## src/rtl/mult_pkg.sv

```systemverilog
// Shared types for the sequential radix-4 Booth multiplier: FSM states,
// recoded digit flags and the iteration count.
package mult_pkg;

    typedef enum logic [1:0] {
        IDLE,
        RUN,
        DONE
    } state_t;

    // One radix-4 Booth digit in {-2,-1,0,+1,+2}
    typedef struct packed {
        logic neg;
        logic two;
        logic zero;
    } booth_digit_t;

    // Both operands are widened by two bits, so WIDTH/2 + 1 digit pairs cover them
    function automatic int booth_iters(input int width);
        return width / 2 + 1;
    endfunction

endpackage

```

## src/rtl/booth_r4_encoder.sv

```systemverilog
// Combinational radix-4 Booth recoder: {b[i+1], b[i], b[i-1]} -> signed digit.
module booth_r4_encoder
    import mult_pkg::*;
(
    input  logic [2:0]   bits,
    output booth_digit_t digit
);

    // 011 -> +2, 100 -> -2; 000 and 111 -> 0; the rest are +/-1
    assign digit.neg  = bits[2];
    assign digit.zero = (bits == 3'b000) || (bits == 3'b111);
    assign digit.two  = (bits == 3'b011) || (bits == 3'b100);

endmodule

```

## src/rtl/seq_booth_multiplier.sv

```systemverilog
// Sequential radix-4 Booth multiplier: two multiplier bits per cycle through
// one shared adder, with a start/done handshake and runtime signed/unsigned mode.
module seq_booth_multiplier
    import mult_pkg::*;
#(
    parameter int WIDTH = 32
) (
    input  logic                 clk,
    input  logic                 rst,
    input  logic                 start,
    input  logic                 signed_mode,
    input  logic [WIDTH-1:0]     A,
    input  logic [WIDTH-1:0]     B,
    output logic                 busy,
    output logic                 done,
    output logic [2*WIDTH-1:0]   P
);

    localparam int N  = booth_iters(WIDTH);
    localparam int CW = $clog2(N + 1);
    localparam int EW = WIDTH + 2;
    localparam int AW = WIDTH + 4;

    state_t          state, state_next;
    logic            load, step, finish;
    logic [CW-1:0]   cnt;
    logic [EW-1:0]   a_reg;
    logic [EW-1:0]   mq;
    logic            prev;
    logic [AW-1:0]   acc;
    logic [AW-1:0]   a_wide, mag, addend, sum;
    booth_digit_t    digit;

    booth_r4_encoder u_enc (
        .bits  ({mq[1:0], prev}),
        .digit (digit)
    );

    always_ff @(posedge clk or posedge rst) begin
        if (rst) state <= IDLE;
        else     state <= state_next;
    end

    // A start seen in DONE is accepted exactly as in IDLE, giving gap-free issue
    always_comb begin
        state_next = state;
        load       = 1'b0;
        step       = 1'b0;
        finish     = 1'b0;
        case (state)
            IDLE: begin
                if (start) begin
                    load       = 1'b1;
                    state_next = RUN;
                end
            end
            RUN: begin
                if (cnt == '0) begin
                    finish     = 1'b1;
                    state_next = DONE;
                end else begin
                    step = 1'b1;
                end
            end
            DONE: begin
                if (start) begin
                    load       = 1'b1;
                    state_next = RUN;
                end else begin
                    state_next = IDLE;
                end
            end
            default: state_next = IDLE;
        endcase
    end

    assign busy = (state == RUN);
    assign done = (state == DONE);

    // Two guard bits above the extended multiplicand keep +/-2*A plus the
    // running partial sum from ever overflowing the accumulator
    always_comb begin
        a_wide = {{2{a_reg[EW-1]}}, a_reg};
        mag    = digit.two ? (a_wide << 1) : a_wide;
        addend = digit.zero ? '0 : (digit.neg ? (~mag + AW'(1)) : mag);
        sum    = acc + addend;
    end

    always_ff @(posedge clk or posedge rst) begin
        if (rst) begin
            cnt   <= '0;
            a_reg <= '0;
            mq    <= '0;
            prev  <= 1'b0;
            acc   <= '0;
            P     <= '0;
        end else if (load) begin
            a_reg <= signed_mode ? {{2{A[WIDTH-1]}}, A} : {2'b00, A};
            mq    <= signed_mode ? {{2{B[WIDTH-1]}}, B} : {2'b00, B};
            prev  <= 1'b0;
            acc   <= '0;
            cnt   <= CW'(N);
        end else if (step) begin
            acc   <= {{2{sum[AW-1]}}, sum[AW-1:2]};
            mq    <= {sum[1:0], mq[EW-1:2]};
            prev  <= mq[1];
            cnt   <= cnt - CW'(1);
        end else if (finish) begin
            P     <= {acc[WIDTH-3:0], mq};
        end
    end

endmodule

```

## config.mk

```make
export PLATFORM = ihp-sg13g2
export DESIGN_NAME = seq_booth_multiplier
export DESIGN_NICKNAME = d
export VERILOG_FILES = /design/src/rtl/mult_pkg.sv /design/src/rtl/booth_r4_encoder.sv /design/src/rtl/seq_booth_multiplier.sv
export SDC_FILE = /design/constraint.sdc
export NUM_CORES = 1
export LEC_CHECK = 0
export BUFFER_PORTS_ARGS = -buffer_cell sg13g2_buf_1
export CAP_MARGIN = 20
export CORE_ASPECT_RATIO = 2
export CORE_MARGIN = 17
export CORE_UTILIZATION = 35
export DETAILED_ROUTE_END_ITERATION = 7
export PLACE_DENSITY = 0.62
export SETUP_SLACK_MARGIN = 0.2
export SYNTH_ARGS = -nofsm -noshare
export SYNTH_HDL_FRONTEND = slang
export SYNTH_SLANG_ARGS = --single-unit
```

## constraint.sdc

```tcl
create_clock -name clk -period 4.5 [get_ports clk]
set_input_delay 0.225 -clock clk [delete_from_list [all_inputs] [get_ports clk]]
set_output_delay 0.225 -clock clk [all_outputs]
set_load 0.01 [all_outputs]
```

# Word level (Yosys, flattened, before mapping)
# Index checks and enable logic that the tools add are counted.
# word_totals
regBits,176
latchBits,0
mem_bits_rw,0
mem_bits_ro,0
out_inout_bits,66
elab_cells,52
memories,0
# op_classes
addsub,3
multipliers,0
n_div,0
order_cmp,0
n_eq_ne,7
shift,0
n_mux,23
bitwise,3
reduce_logical,9
# ops
cell,n
$mux W34,5
$mux W36,4
$add A36 B1 Y36 const B,1
$add A36 B36 Y36,1
$not A36 Y36,1
$mux W5,2
$mux W1,9
$eq A3 B3 Y1 const B,2
$pmux W2 S3,1
$logic_not A5 Y1,1
$sub A5 B1 Y5 const B,1
$mux W2,2
$eq A3 B2 Y1 const B,1
$logic_not A3 Y1,1
$reduce_and A3 Y1,1
$eq A2 B1 Y1 const B,1
$eq A2 B2 Y1 const B,1
$logic_not A2 Y1,1
$logic_or A1 B1 Y1,2
$ne A2 B1 Y1 const B,1
$ne A2 B2 Y1 const B,1
$not A1 Y1,2
$reduce_and A2 Y1,1
$reduce_bool A2 Y1,1
$reduce_or A2 Y1,1

# Depth between registers and ports, before layout
# Gate-level depths: netlist of the first run.
# depth
word_depth,10
mapped_depth,29

# Hierarchy
# From an unflattened synthesis of the first run, not the netlist that was laid out.
# unflattened
cells_unflattened,1265
hier_area_um2,19611.2
# modules_own_cells
module,instances,cells_each,area_each_um2,seq_area_each_um2
seq_booth_multiplier,1,1258,19549.5,8426.1
booth_r4_encoder,1,7,61.7,0.0

# Worst setup path after synthesis of the first run
# No wires, ideal clock.
# synth_timing
path_kind,register to register
from,reg mq[1]
to,reg acc[31]
arrival_time_ps,3297
required_ps,4374
slack_ps,1077
stages_incl_launch_ff,26
path_buffers,5
period_less_slack_ps,3423
path_cell_list,dfrbpq_1 > buf_16 > nand2b_2 > buf_8 > buf_16 > a221oi_1 > o21ai_1 > nor3_2 > and4_1 > buf_1 > nor3_1 > nor3_1 > xnor2_1 > a21o_2 > nor4_2 > nor3_1 > or4_1 > o21ai_1 > a221oi_1 > nor3_1 > nand4_1 > buf_4 > and3_1 > nor4_2 > xor2_1 > o21ai_1
# synth_between
elab_chain_len,10
# synth_rtl
item,line,rtl
from (decl),seq_booth_multiplier.sv:28,logic [EW-1:0] mq;
from (signal assigned),seq_booth_multiplier.sv:99,"mq <= signed_mode ? {{2{B[WIDTH-1]}}, B} : {2'b00, B};"
from (signal assigned),seq_booth_multiplier.sv:105,"mq <= {sum[1:0], mq[EW-1:2]};"
$eq A3 B2 Y1 / $eq A3 B3 Y1 (equally long branches),booth_r4_encoder.sv:12,assign digit.two = (bits == 3'b011) || (bits == 3'b100);
$logic_or A1 B1 Y1,booth_r4_encoder.sv:12,
$mux W34,seq_booth_multiplier.sv:84,mag = digit.two ? (a_wide << 1) : a_wide;
$not A36 Y36,seq_booth_multiplier.sv:85,addend = digit.zero ? '0 : (digit.neg ? (~mag + AW'(1)) : mag);
$add A36 B1 Y36,seq_booth_multiplier.sv:85,
$mux W36,seq_booth_multiplier.sv:85,
$mux W36 (*),seq_booth_multiplier.sv:85,
$add A36 B36 Y36 (*),seq_booth_multiplier.sv:86,sum = acc + addend;
$mux W36 (*),seq_booth_multiplier.sv:103,end else if (step) begin
$mux W36 (*),seq_booth_multiplier.sv:97,end else if (load) begin
to (signal assigned),seq_booth_multiplier.sv:104,"acc <= {{2{sum[AW-1]}}, sum[AW-1:2]};"
to (decl),seq_booth_multiplier.sv:30,logic [AW-1:0] acc;
# Mark *: on every way between the ends. The rest lies on a longest branch, timed or not. The select of a mux whose other input is x is not followed.
# A chain may end at the register's enable or synchronous reset.

# Final worst setup path of the first run
# layout_timing
from,reg prev
to,reg acc[31]
# layout_between
elab_chain_len,10
# layout_rtl
item,line,rtl
from (decl),seq_booth_multiplier.sv:29,logic prev;
from (signal assigned),seq_booth_multiplier.sv:106,prev <= mq[1];
$eq A3 B2 Y1 / $eq A3 B3 Y1 (equally long branches),booth_r4_encoder.sv:12,
$logic_or A1 B1 Y1,booth_r4_encoder.sv:12,
$mux W34,seq_booth_multiplier.sv:84,
$not A36 Y36,seq_booth_multiplier.sv:85,
$add A36 B1 Y36,seq_booth_multiplier.sv:85,
$mux W36,seq_booth_multiplier.sv:85,
$mux W36 (*),seq_booth_multiplier.sv:85,
$add A36 B36 Y36 (*),seq_booth_multiplier.sv:86,
$mux W36 (*),seq_booth_multiplier.sv:103,
$mux W36 (*),seq_booth_multiplier.sv:97,
# Marks and branches as above.

==> results of run 1 <==
==> Yosys cell counts, drive strengths merged <==
master / number
o21ai: 156
or4: 4
nor2b: 18
xor2: 20
nor2: 71
xnor2: 57
and4: 10
buf: 142
a22oi: 17
nand3b: 9
nor3: 47
and3: 10
nand3: 57
or2: 28
and2: 61
dfrbpq: 172
a221oi: 39
mux2: 104
nor4: 16
nand2: 113
a21o: 26
a21oi: 93
nand4: 19
nand2b: 31
inv: 40
or3: 9
==> per-stage QoR <==
stage	util, %	cells	hold WS [ns]
2_1_floorplan	-	1369	0.270
3_3_place_gp	36.8	1495	0.296
3_5_place_dp	36.8	1495	0.302
4_1_cts	40.7	1558	0.0373
5_1_grt	41.2	1594	0.0469
6_report	41.2	1594	0.0851
==> cells by family after synthesis <==
family	count (synthesis)
AND/OR/NAND/NOR	503
AO/OA/AOI/OAI	331
buffers and inverters	182
flip-flops	172
multiplexers	104
XOR/XNOR	77
==> layer usage <==
metal / GRT usage, % / vias to the layer above / routed length, µm
Metal5: 0 / - / 3
Metal4: 0.166 / 2 / 2450
Metal3: 10.5 / 344 / 17600
Metal2: 21.0 / 4853 / 25200
Metal1: - / 5345 / -
==> worst min-delay path, delay by kind of cell <==
family / cells / cell delay (ns)
and+or+nand+nor: 1 / 0.03
AOI/OAI and AO/OA: 1 / 0.04
buffers and inverters: 1 / 0.05
==> layout by cell type, fill, tap and decap left out, drive strengths merged, types with 26 or more instances in the layout <==
cell and n:
o21ai 156, mux2 104, nand2b 31, and2 61, nor2 71, or2 28, a21oi 93, buf 355
a221oi 39, xnor2 57, nor3 47, nand2 113, a21o 26, nand3 57, dfrbpq 172, inv 52
==> worst paths after layout <==
| kind | from | end | cells after the start |
|---|---|---|---|
| setup / recovery | prev$_DFFE_PP0P_ | acc[31]$_DFFE_PP0P_ | 26 |
| min in group asynchronous | rst | mq[32]$_DFFE_PP0P_ | 2 |
| setup reg to reg | prev$_DFFE_PP0P_ | acc[31]$_DFFE_PP0P_ | 26 |
| max in group asynchronous | rst | P[59]$_DFFE_PP0P_ | 7 |
| hold reg to reg | acc[9]$_DFFE_PP0P_ | acc[9]$_DFFE_PP0P_ | 2 |
| hold / removal | B[24] | mq[24]$_DFFE_PP0P_ | 3 |
==> repair_timing <==
action / 4_1_cts / 5_1_grt
hold endpoints to repair: 0 / 0
pin swaps: 1 / 19
gates resized for setup: 0 / 5
endpoints found under the setup margin: 1 / 5
setup buffers: 2 / 36
==> layout make-up <==
class                   instances  area (µm²)  area share [%]
flip-flops and latches        172        8430            35.0
inverters                      40         220           0.911
multi-input cells            1015       10900            45.3
clock inverters                12        65.3           0.271
repair buffers                306        2240            9.31
clock buffers                  49        2220            9.22
==> impl_results.md, run 1 <==
* Pre-CTS WS at 0.168 ns
* Layout cell share with drive strength beyond 1 at 4.83%
* Layout area overhead at 15.6%
* Clock H-tree levels at 5
* Starting density of the core at 35.7%
* Syn_area_per_cell at 15.2 µm²
* Flop-to-flop setup slack at 0.41 ns
* Least-Margin Pin Slew at 0.452 ns
* Status: finished, violations left
* Worst hold path class: in2reg
* Top-Level Pins at 134
* MaxCap Viol Count at 0
* Worst skew pair latency at 0.30 ns
* Die width at 207 µm
* GP Congestion at 0.545
* Slew margin rel. at 82.0%
* CTS tree: built
* Final setup viols at 0
* Cell accounting for the most synthesized area: dfrbpq_1
* Max-fanout violation count at 1
* Hpwl dp at 35.5 mm
* Num rows at 90
* Die Footprint at 78300 µm²
* CTS Buffer Depth at 3
* Ant. Diodes at 0
* Drt total wl at 45.3 mm
* Worst setup SP type: flip-flop
* CTS Hold Buffers Added at 0
* Synth top area share at 40.4%
* Crit-path max FO at 8
* Tapcell Cnt at 0
* Vias at 10500
* Final Hold Violating Endpoints at 0
* Worst Path Buf+Inv at 6
* Initial antenna violation count at 0
* CTS clock-pin slew for the worst setup and hold paths at 0.02 ns
* Largest register FFs at 64
* Worst Setup Path Type: reg2reg
* Netlist cell types at 36
* CP endpoint kind: flip-flop
* Final Skew at 0.00989 ns
* Most common cell on crit path: buf_2
* Sequential area share after synthesis at 40.4%
* Top reg by flops: P
* Synth Instances at 1369
* Root Driver: buf_16
* Critical path arrival at 4.25 ns
* Critical path's top delay family: simple AND/OR/NAND/NOR gates
* Post-route cell area at 24100 µm²
* Core area at 58500 µm²
* Drt first pass iters at 5
* Routed Antenna Nets at 0
* Compound-cell area share of the yosys netlist at 16.1%
* Minimum clock period at 4.09 ns
* Largest net degree at the start of global routing at 17
* First DRT Iteration DRCs at 797
* Largest registers: P x64, mq x34
* Seq cells post-synth at 172
* Fin. max-slew vios at 0
* Main combinational cell family by area after synthesis: simple AND/OR/NAND/NOR gates
* TritonCTS buffer count at 49
* FMAX at 0.245 GHz
* Yosys Warn Count at 1
* Slowest CP cell: or4_1
* Worst path required time at 4.66 ns
* Top cells by area, synth: dfrbpq_1 40%, mux2_1 9.1%, o21ai_1 6.8%
* Total GRT Usage at 7.65%
* Die height at 379 µm
* Share of synthesized cell area in and, or, nand and nor gates at 21.8%
* Port bufs at 133
* Synth Net Count at 1437
* Vias per cell at 6.61
* Congestion Overflow GR at 0
* XOR/XNOR share of the synthesized area at 5.36%
* Wire per inst at 28.4 µm
* Fillers at 3644
* Setup TNS at 0 ns
* Final worst-path cycle share at 90.8%
* Post-Syn Area at 20800 µm²
* Failing checks: fanout limit
* DP Area at 21500 µm²
* Worst setup margin at 0.414 ns
* First-pass GRT wire length at 69.4 mm
* Vias in the first global route at 10100
* RSZ-0062 raised after global routing: yes
* Number of remaining DRC errors at 0
* NumNets Final at 1652
* Multiplexer area fraction after synthesis at 9.05%
* CP peak stage delay at 0.27 ns
* CTS Sinks at 172
Power of run 1 is not shown: default switching activity piles up to over one toggle a cycle in this logic, so the estimate is an artifact.
==> run 2: changes to the inputs <==
Settings changed: CORE_ASPECT_RATIO 2 to default, PLACE_DENSITY 0.62 to 0.63, SLEW_MARGIN from default to 10, SYNTH_HIERARCHICAL from default to 1.
==> impl_results.md, run 2 <==
* Most common cell after layout, fill and taps aside: buf_1
* Post-Syn Area at 19600 µm²
* CP endpoint kind: flip-flop
* First DRT Iteration DRCs at 500
* Synth cell count leaders: 172 x dfrbpq_1, 149 x o21ai_1, 113 x mux2_1
* Synth Net Count at 1333
* Worst setup margin at 0.578 ns
* Layout area overhead at 15.1%
* Routed Antenna Nets at 0
* Number of remaining DRC errors at 0
* Failing checks: fanout limit
* DP Area at 20500 µm²
* Drt total wl at 41.5 mm
* Worst path required time at 4.74 ns
* Least-Margin Pin Slew at 0.643 ns
* Synth Flop Type: dfrbpq_1
* Clock H-tree levels at 5
* Tapcell Cnt at 0
* Die height at 271 µm
* Pre-CTS WS at 0.506 ns
* Die Footprint at 73300 µm²
* Count leader, synth: dfrbpq_1
* Worst hold slack at 0.0293 ns
* Top reg by flops: P
* Netlist cell types at 32
* Initial antenna violation count at 0
* Syn_area_per_cell at 15.5 µm²
* Seq cells post-synth at 172
* Largest net degree at the start of global routing at 17
* Layer with the highest usage: Metal2
* Wire per inst at 27.8 µm
* CTS clock-pin slew for the worst setup and hold paths at 0.03 ns
* Final Hold Violating Endpoints at 0
* Largest register FFs at 64
* Congestion Overflow GR at 0
* Setup TNS at 0 ns
* DRT Metal2 WL at 21.6 mm
* Largest registers: P x64, mq x34
* NumNets Final at 1549
* Drt first pass iters at 5
* Cell accounting for the most synthesized area: dfrbpq_1
* Most frequent cells in the layout: 257 x buf_1, 172 x dfrbpq_1, 149 x o21ai_1, 113 x mux2_1, 99 x nand2_1
* Metal2 Track Usage GR at 18.0%
* TritonCTS buffer count at 49
* Die width at 271 µm
* Yosys Warn Count at 4
* CTS Buffer Depth at 3
* CTS Sinks at 172
* PostCTS Resize Cnt at 0
* Total GRT Usage at 7.42%
* Starting density of the core at 35.4%
* Vias in the first global route at 9755
* Final setup viols at 0
* Flop-to-flop setup slack at 0.58 ns
* Top-Level Pins at 134
* Max-fanout violation count at 1
* Worst setup SP type: flip-flop
* GR Layer Usage Metal3 at 12.2%
* Final Skew at 0.00997 ns
* Metal3 routed WL at 18.6 mm
* Post-route cell area at 22600 µm²
* Synth top area share at 43.0%
* Top cells by area, synth: dfrbpq_1 43%, mux2_1 10%, o21ai_1 6.9%
* Core area at 55300 µm²
* First-pass GRT wire length at 65.0 mm
* GP Congestion at 0.531
* Num rows at 62
* Sequential area share after synthesis at 43.0%
* MaxCap Viol Count at 0
* Status: finished, violations left
* Vias at 9500
* Hpwl dp at 32.2 mm
* Slew margin rel. at 74.3%
* FMAX at 0.255 GHz
* Ant. Diodes at 0
* Worst skew pair latency at 0.38 ns
* Worst Setup Path Type: reg2reg
* Synth Instances at 1265
* Worst hold path class: in2reg
* Layout cell share with drive strength beyond 1 at 3.82%
* Fin. max-slew vios at 0
* Vias per cell at 6.37
* Final worst-path cycle share at 87.2%
* RSZ-0062 raised after global routing: no
* Metal4 WL at 1.32 mm
* Metal4 Use GR at 0.0527%
* Minimum clock period at 3.92 ns
* Port bufs at 133
* CTS tree: built
* Root Driver: buf_8
* Critical path arrival at 4.17 ns
* Crit-path max FO at 8
## run 2: cell count changes in the layout (fill, tap and decap cells not counted), moves of 11 or more
cell,previous run,this run
nand2b_1,30,19
or2_1,28,14
buf_16,49,16
buf_1,293,257
buf_8,0,33
dlygate4sd3_1,0,29
nand2_1,113,99
a221oi_1,39,15
buf_2,13,1
nor2b_1,17,33
nor3_1,42,27
## run 2: final timing paths
path	end	from	cells past startpoint
hold reg to reg	cnt[3]$_DFFE_PP0P_	cnt[3]$_DFFE_PP0P_	1
setup reg to reg	acc[31]$_DFFE_PP0P_	mq[0]$_DFFE_PP0P_	22
max in group asynchronous	acc[21]$_DFFE_PP0P_	rst	6
setup / recovery	acc[31]$_DFFE_PP0P_	mq[0]$_DFFE_PP0P_	22
hold / removal	mq[3]$_DFFE_PP0P_	B[3]	3
min in group asynchronous	mq[30]$_DFFE_PP0P_	rst	2
## run 2: area by class of cell
type                    instances  area, µm²
fillers                      3421      32800
repair buffers                287       2350
clock buffers                  49       1500
clock inverters                12       65.3
inverters                      43        234
multi-input cells             928      10000
flip-flops and latches        172       8430
## run 2: layer usage
layer	vias to the layer above	share of wire (%)
Metal1	4948	-
Metal2	4332	52
Metal3	220	45
Metal4	0	3.2
Metal5	-	0
## run 2: logic make-up after synthesis
kind of cell / after synthesis / synth area share [%]
AO/OA/AOI/OAI: 292 / 14.5
XOR/XNOR: 72 / 5.33
buffers and inverters: 165 / 6.06
flip-flops: 172 / 43.0
multiplexers: 113 / 10.5
AND/OR/NAND/NOR: 451 / 20.7
## run 2: what timing repair did
item                                    CTS  global route
hold buffers                             29             0
endpoints found under the setup margin    0             3
hold endpoints to repair                 29             0
setup buffers                             0             5
## run 2: stage by stage
| step | util [%] | std cells |
|---|---|---|
| finish | 40.8 | 1491 |
| global route | 40.8 | 1491 |
| CTS | 40.7 | 1486 |
| detailed placement | 37.0 | 1396 |
| global placement | 37.0 | 1396 |
| floorplan | - | 1265 |
## run 2: critical path: stages, from the launching register on
cell and delay, ns:
dfrbpq_1 0.21, or2_1 0.13, o21ai_1 0.28, buf_1 0.23, buf_1 0.19, nor2b_1 0.07, nor3_1 0.23, nand4_1 0.25
buf_2 0.16, o21ai_1 0.11, xnor2_1 0.08, a221oi_1 0.32, and2_1 0.18, a221oi_1 0.12, and2_1 0.10, o21ai_1 0.14
a22oi_1 0.13, nor3_2 0.16, a21o_1 0.16, and2_1 0.12, a22oi_1 0.16, mux2_1 0.17, nand4_1 0.09
Power of run 2 is left out for the same reason.
==> run 3: changes to the inputs <==
Settings changed: CORE_MARGIN 17 to 20.
==> impl_results.md, run 3 (same netlist as run 2, synthesis figures left out) <==
* Status: finished, violations left
* Failing checks: fanout limit
* Starting density of the core at 36.0%
* Num rows at 61
* Wire per inst at 27.4 µm
* Worst setup margin at 0.506 ns
* Layout cell share with drive strength beyond 1 at 3.79%
* Initial antenna violation count at 0
* Least-Margin Pin Slew at 0.650 ns
* Hpwl dp at 32.2 mm
* Largest register FFs at 64
* DP Area at 20500 µm²
* Post-route cell area at 22800 µm²
* First DRT Iteration DRCs at 430
* Largest net degree at the start of global routing at 17
* FF+latch area at 8430 µm²
* Worst setup SP type: flip-flop
* PostCTS Resize Cnt at 0
* Pre-CTS WS at 0.408 ns
* Root Driver: buf_8
* RSZ-0062 raised after global routing: no
* Die width at 277 µm
* Core area at 54500 µm²
* Crit-path cells: or2_1 > o21ai_1 > buf_1 > buf_1 > nor2b_1 > nor4_2 > nand4_1 > buf_4 > buf_1 > buf_1 > nor4_1 > o21ai_1 > a22oi_1 > nand2_1 > a221oi_1 > and2_1 > o21ai_1 > a22oi_1 > nor3_2 > a21o_1 > and2_1 > a22oi_1 > mux2_1 > nand4_1
* First-pass GRT wire length at 63.7 mm
* Worst Setup Path Type: reg2reg
* Vias per cell at 6.32
* CP peak stage delay at 0.28 ns
* Routed Antenna Nets at 0
* Final setup viols at 0
* Final worst-path cycle share at 88.8%
* Tapcell Cnt at 0
* Crit-path max FO at 8
* Number of remaining DRC errors at 0
* Final Skew at 0.0169 ns
* Die Footprint at 76600 µm²
* Vias at 9515
* Max-fanout violation count at 1
* Fillers at 3329
* Fin. max-slew vios at 0
* Minimum clock period at 3.99 ns
* Worst hold path class: in2reg
* Most common cell on crit path: buf_1
* Worst hold slack at 0.0345 ns
* Worst path required time at 4.75 ns
* Critical path arrival at 4.25 ns
* Layout area overhead at 16.2%
* Die height at 277 µm
* FMAX at 0.250 GHz
* CTS tree: built
* Vias in the first global route at 9630
* Total GRT Usage at 6.94%
* Setup TNS at 0 ns
* Clock H-tree levels at 5
* Worst skew pair latency at 0.38 ns
* MaxCap Viol Count at 0
* CTS clock-pin slew for the worst setup and hold paths at 0.03 ns
* Congestion Overflow GR at 0
* CP endpoint kind: flip-flop
* Top reg by flops: P
* Drt total wl at 41.3 mm
* GP Congestion at 0.543
* CTS Sinks at 172
* Ant. Diodes at 0
* CTS Buffer Depth at 3
* Multi-input logic area at 10000 µm²
* Slew margin rel. at 74.1%
* Largest registers: P x64, mq x34
* TritonCTS buffer count at 49
* Slowest CP cell: o21ai_1
* Final Hold Violating Endpoints at 0
* Most common cell after layout, fill and taps aside: buf_1
* Drt first pass iters at 5
* Port bufs at 133
* Top-Level Pins at 134
* Most frequent cells in the layout: 259 x buf_1, 172 x dfrbpq_1, 149 x o21ai_1, 113 x mux2_1, 99 x nand2_1
* NumNets Final at 1563
==> run 3: cell types whose count changed in the layout (fill, tap and decap cells not counted) <==
cell,before,now
buf_1,257,259
buf_2,1,0
buf_4,0,1
dlygate4sd3_1,29,41
==> run 3: layout make-up <==
class	count	area share, %
Timing Repair Buffer	301	11.2
Multi-Input combinational cell	928	43.9
Inverter	43	1.03
Clock buffer	49	6.60
Clock inverter	12	0.287
Sequential cell	172	37.0
==> run 3: metal layers <==
layer   part of all wire [%]  wire length [µm]  track usage, %  vias up
Metal5                  0.15                60          0.0313        -
Metal4                   2.7              1110         0.00560        4
Metal3                    45             18700            11.3      186
Metal2                    52             21400            17.0     4349
Metal1                     -                 -               -     4976
==> run 3: critical path, delay by kind of cell (launching register included) <==
kind,cells,cell delay [ns]
DFF,1,0.21
AOI/OAI and AO/OA,8,1.37
muxes,1,0.17
buffers and inverters,5,0.72
and+or+nand+nor,10,1.37
==> run 3: timing repair <==
action / 4_1_cts / 5_1_grt
endpoints found under the setup margin: 0 / 4
hold buffers: 28 / 13
setup buffers: 0 / 7
hold endpoints to repair: 28 / 13
==> run 3: per-stage QoR <==
stage / cells / util (%)
2_1_floorplan: 1265 / -
3_3_place_gp: 1396 / 37.6
3_5_place_dp: 1396 / 37.6
4_1_cts: 1485 / 41.4
5_1_grt: 1505 / 41.9
6_report: 1505 / 41.9
==> run 3: path summary, 6_finish.rpt <==
path / startpoint / endpoint / slack (ns) / cells past startpoint
max: mq[0]$_DFFE_PP0P_ / acc[31]$_DFFE_PP0P_ / 0.51 / 24
min: B[22] / mq[22]$_DFFE_PP0P_ / 0.03 / 3
max reg2reg: mq[0]$_DFFE_PP0P_ / acc[31]$_DFFE_PP0P_ / 0.51 / 24
min reg2reg: cnt[3]$_DFFE_PP0P_ / cnt[3]$_DFFE_PP0P_ / 0.29 / 1
max in group asynchronous: rst / a_reg[8]$_DFFE_PP0P_ / 3.32 / 6
min in group asynchronous: rst / mq[16]$_DFFE_PP0P_ / 0.16 / 2
Power of run 3 is left out for the same reason.
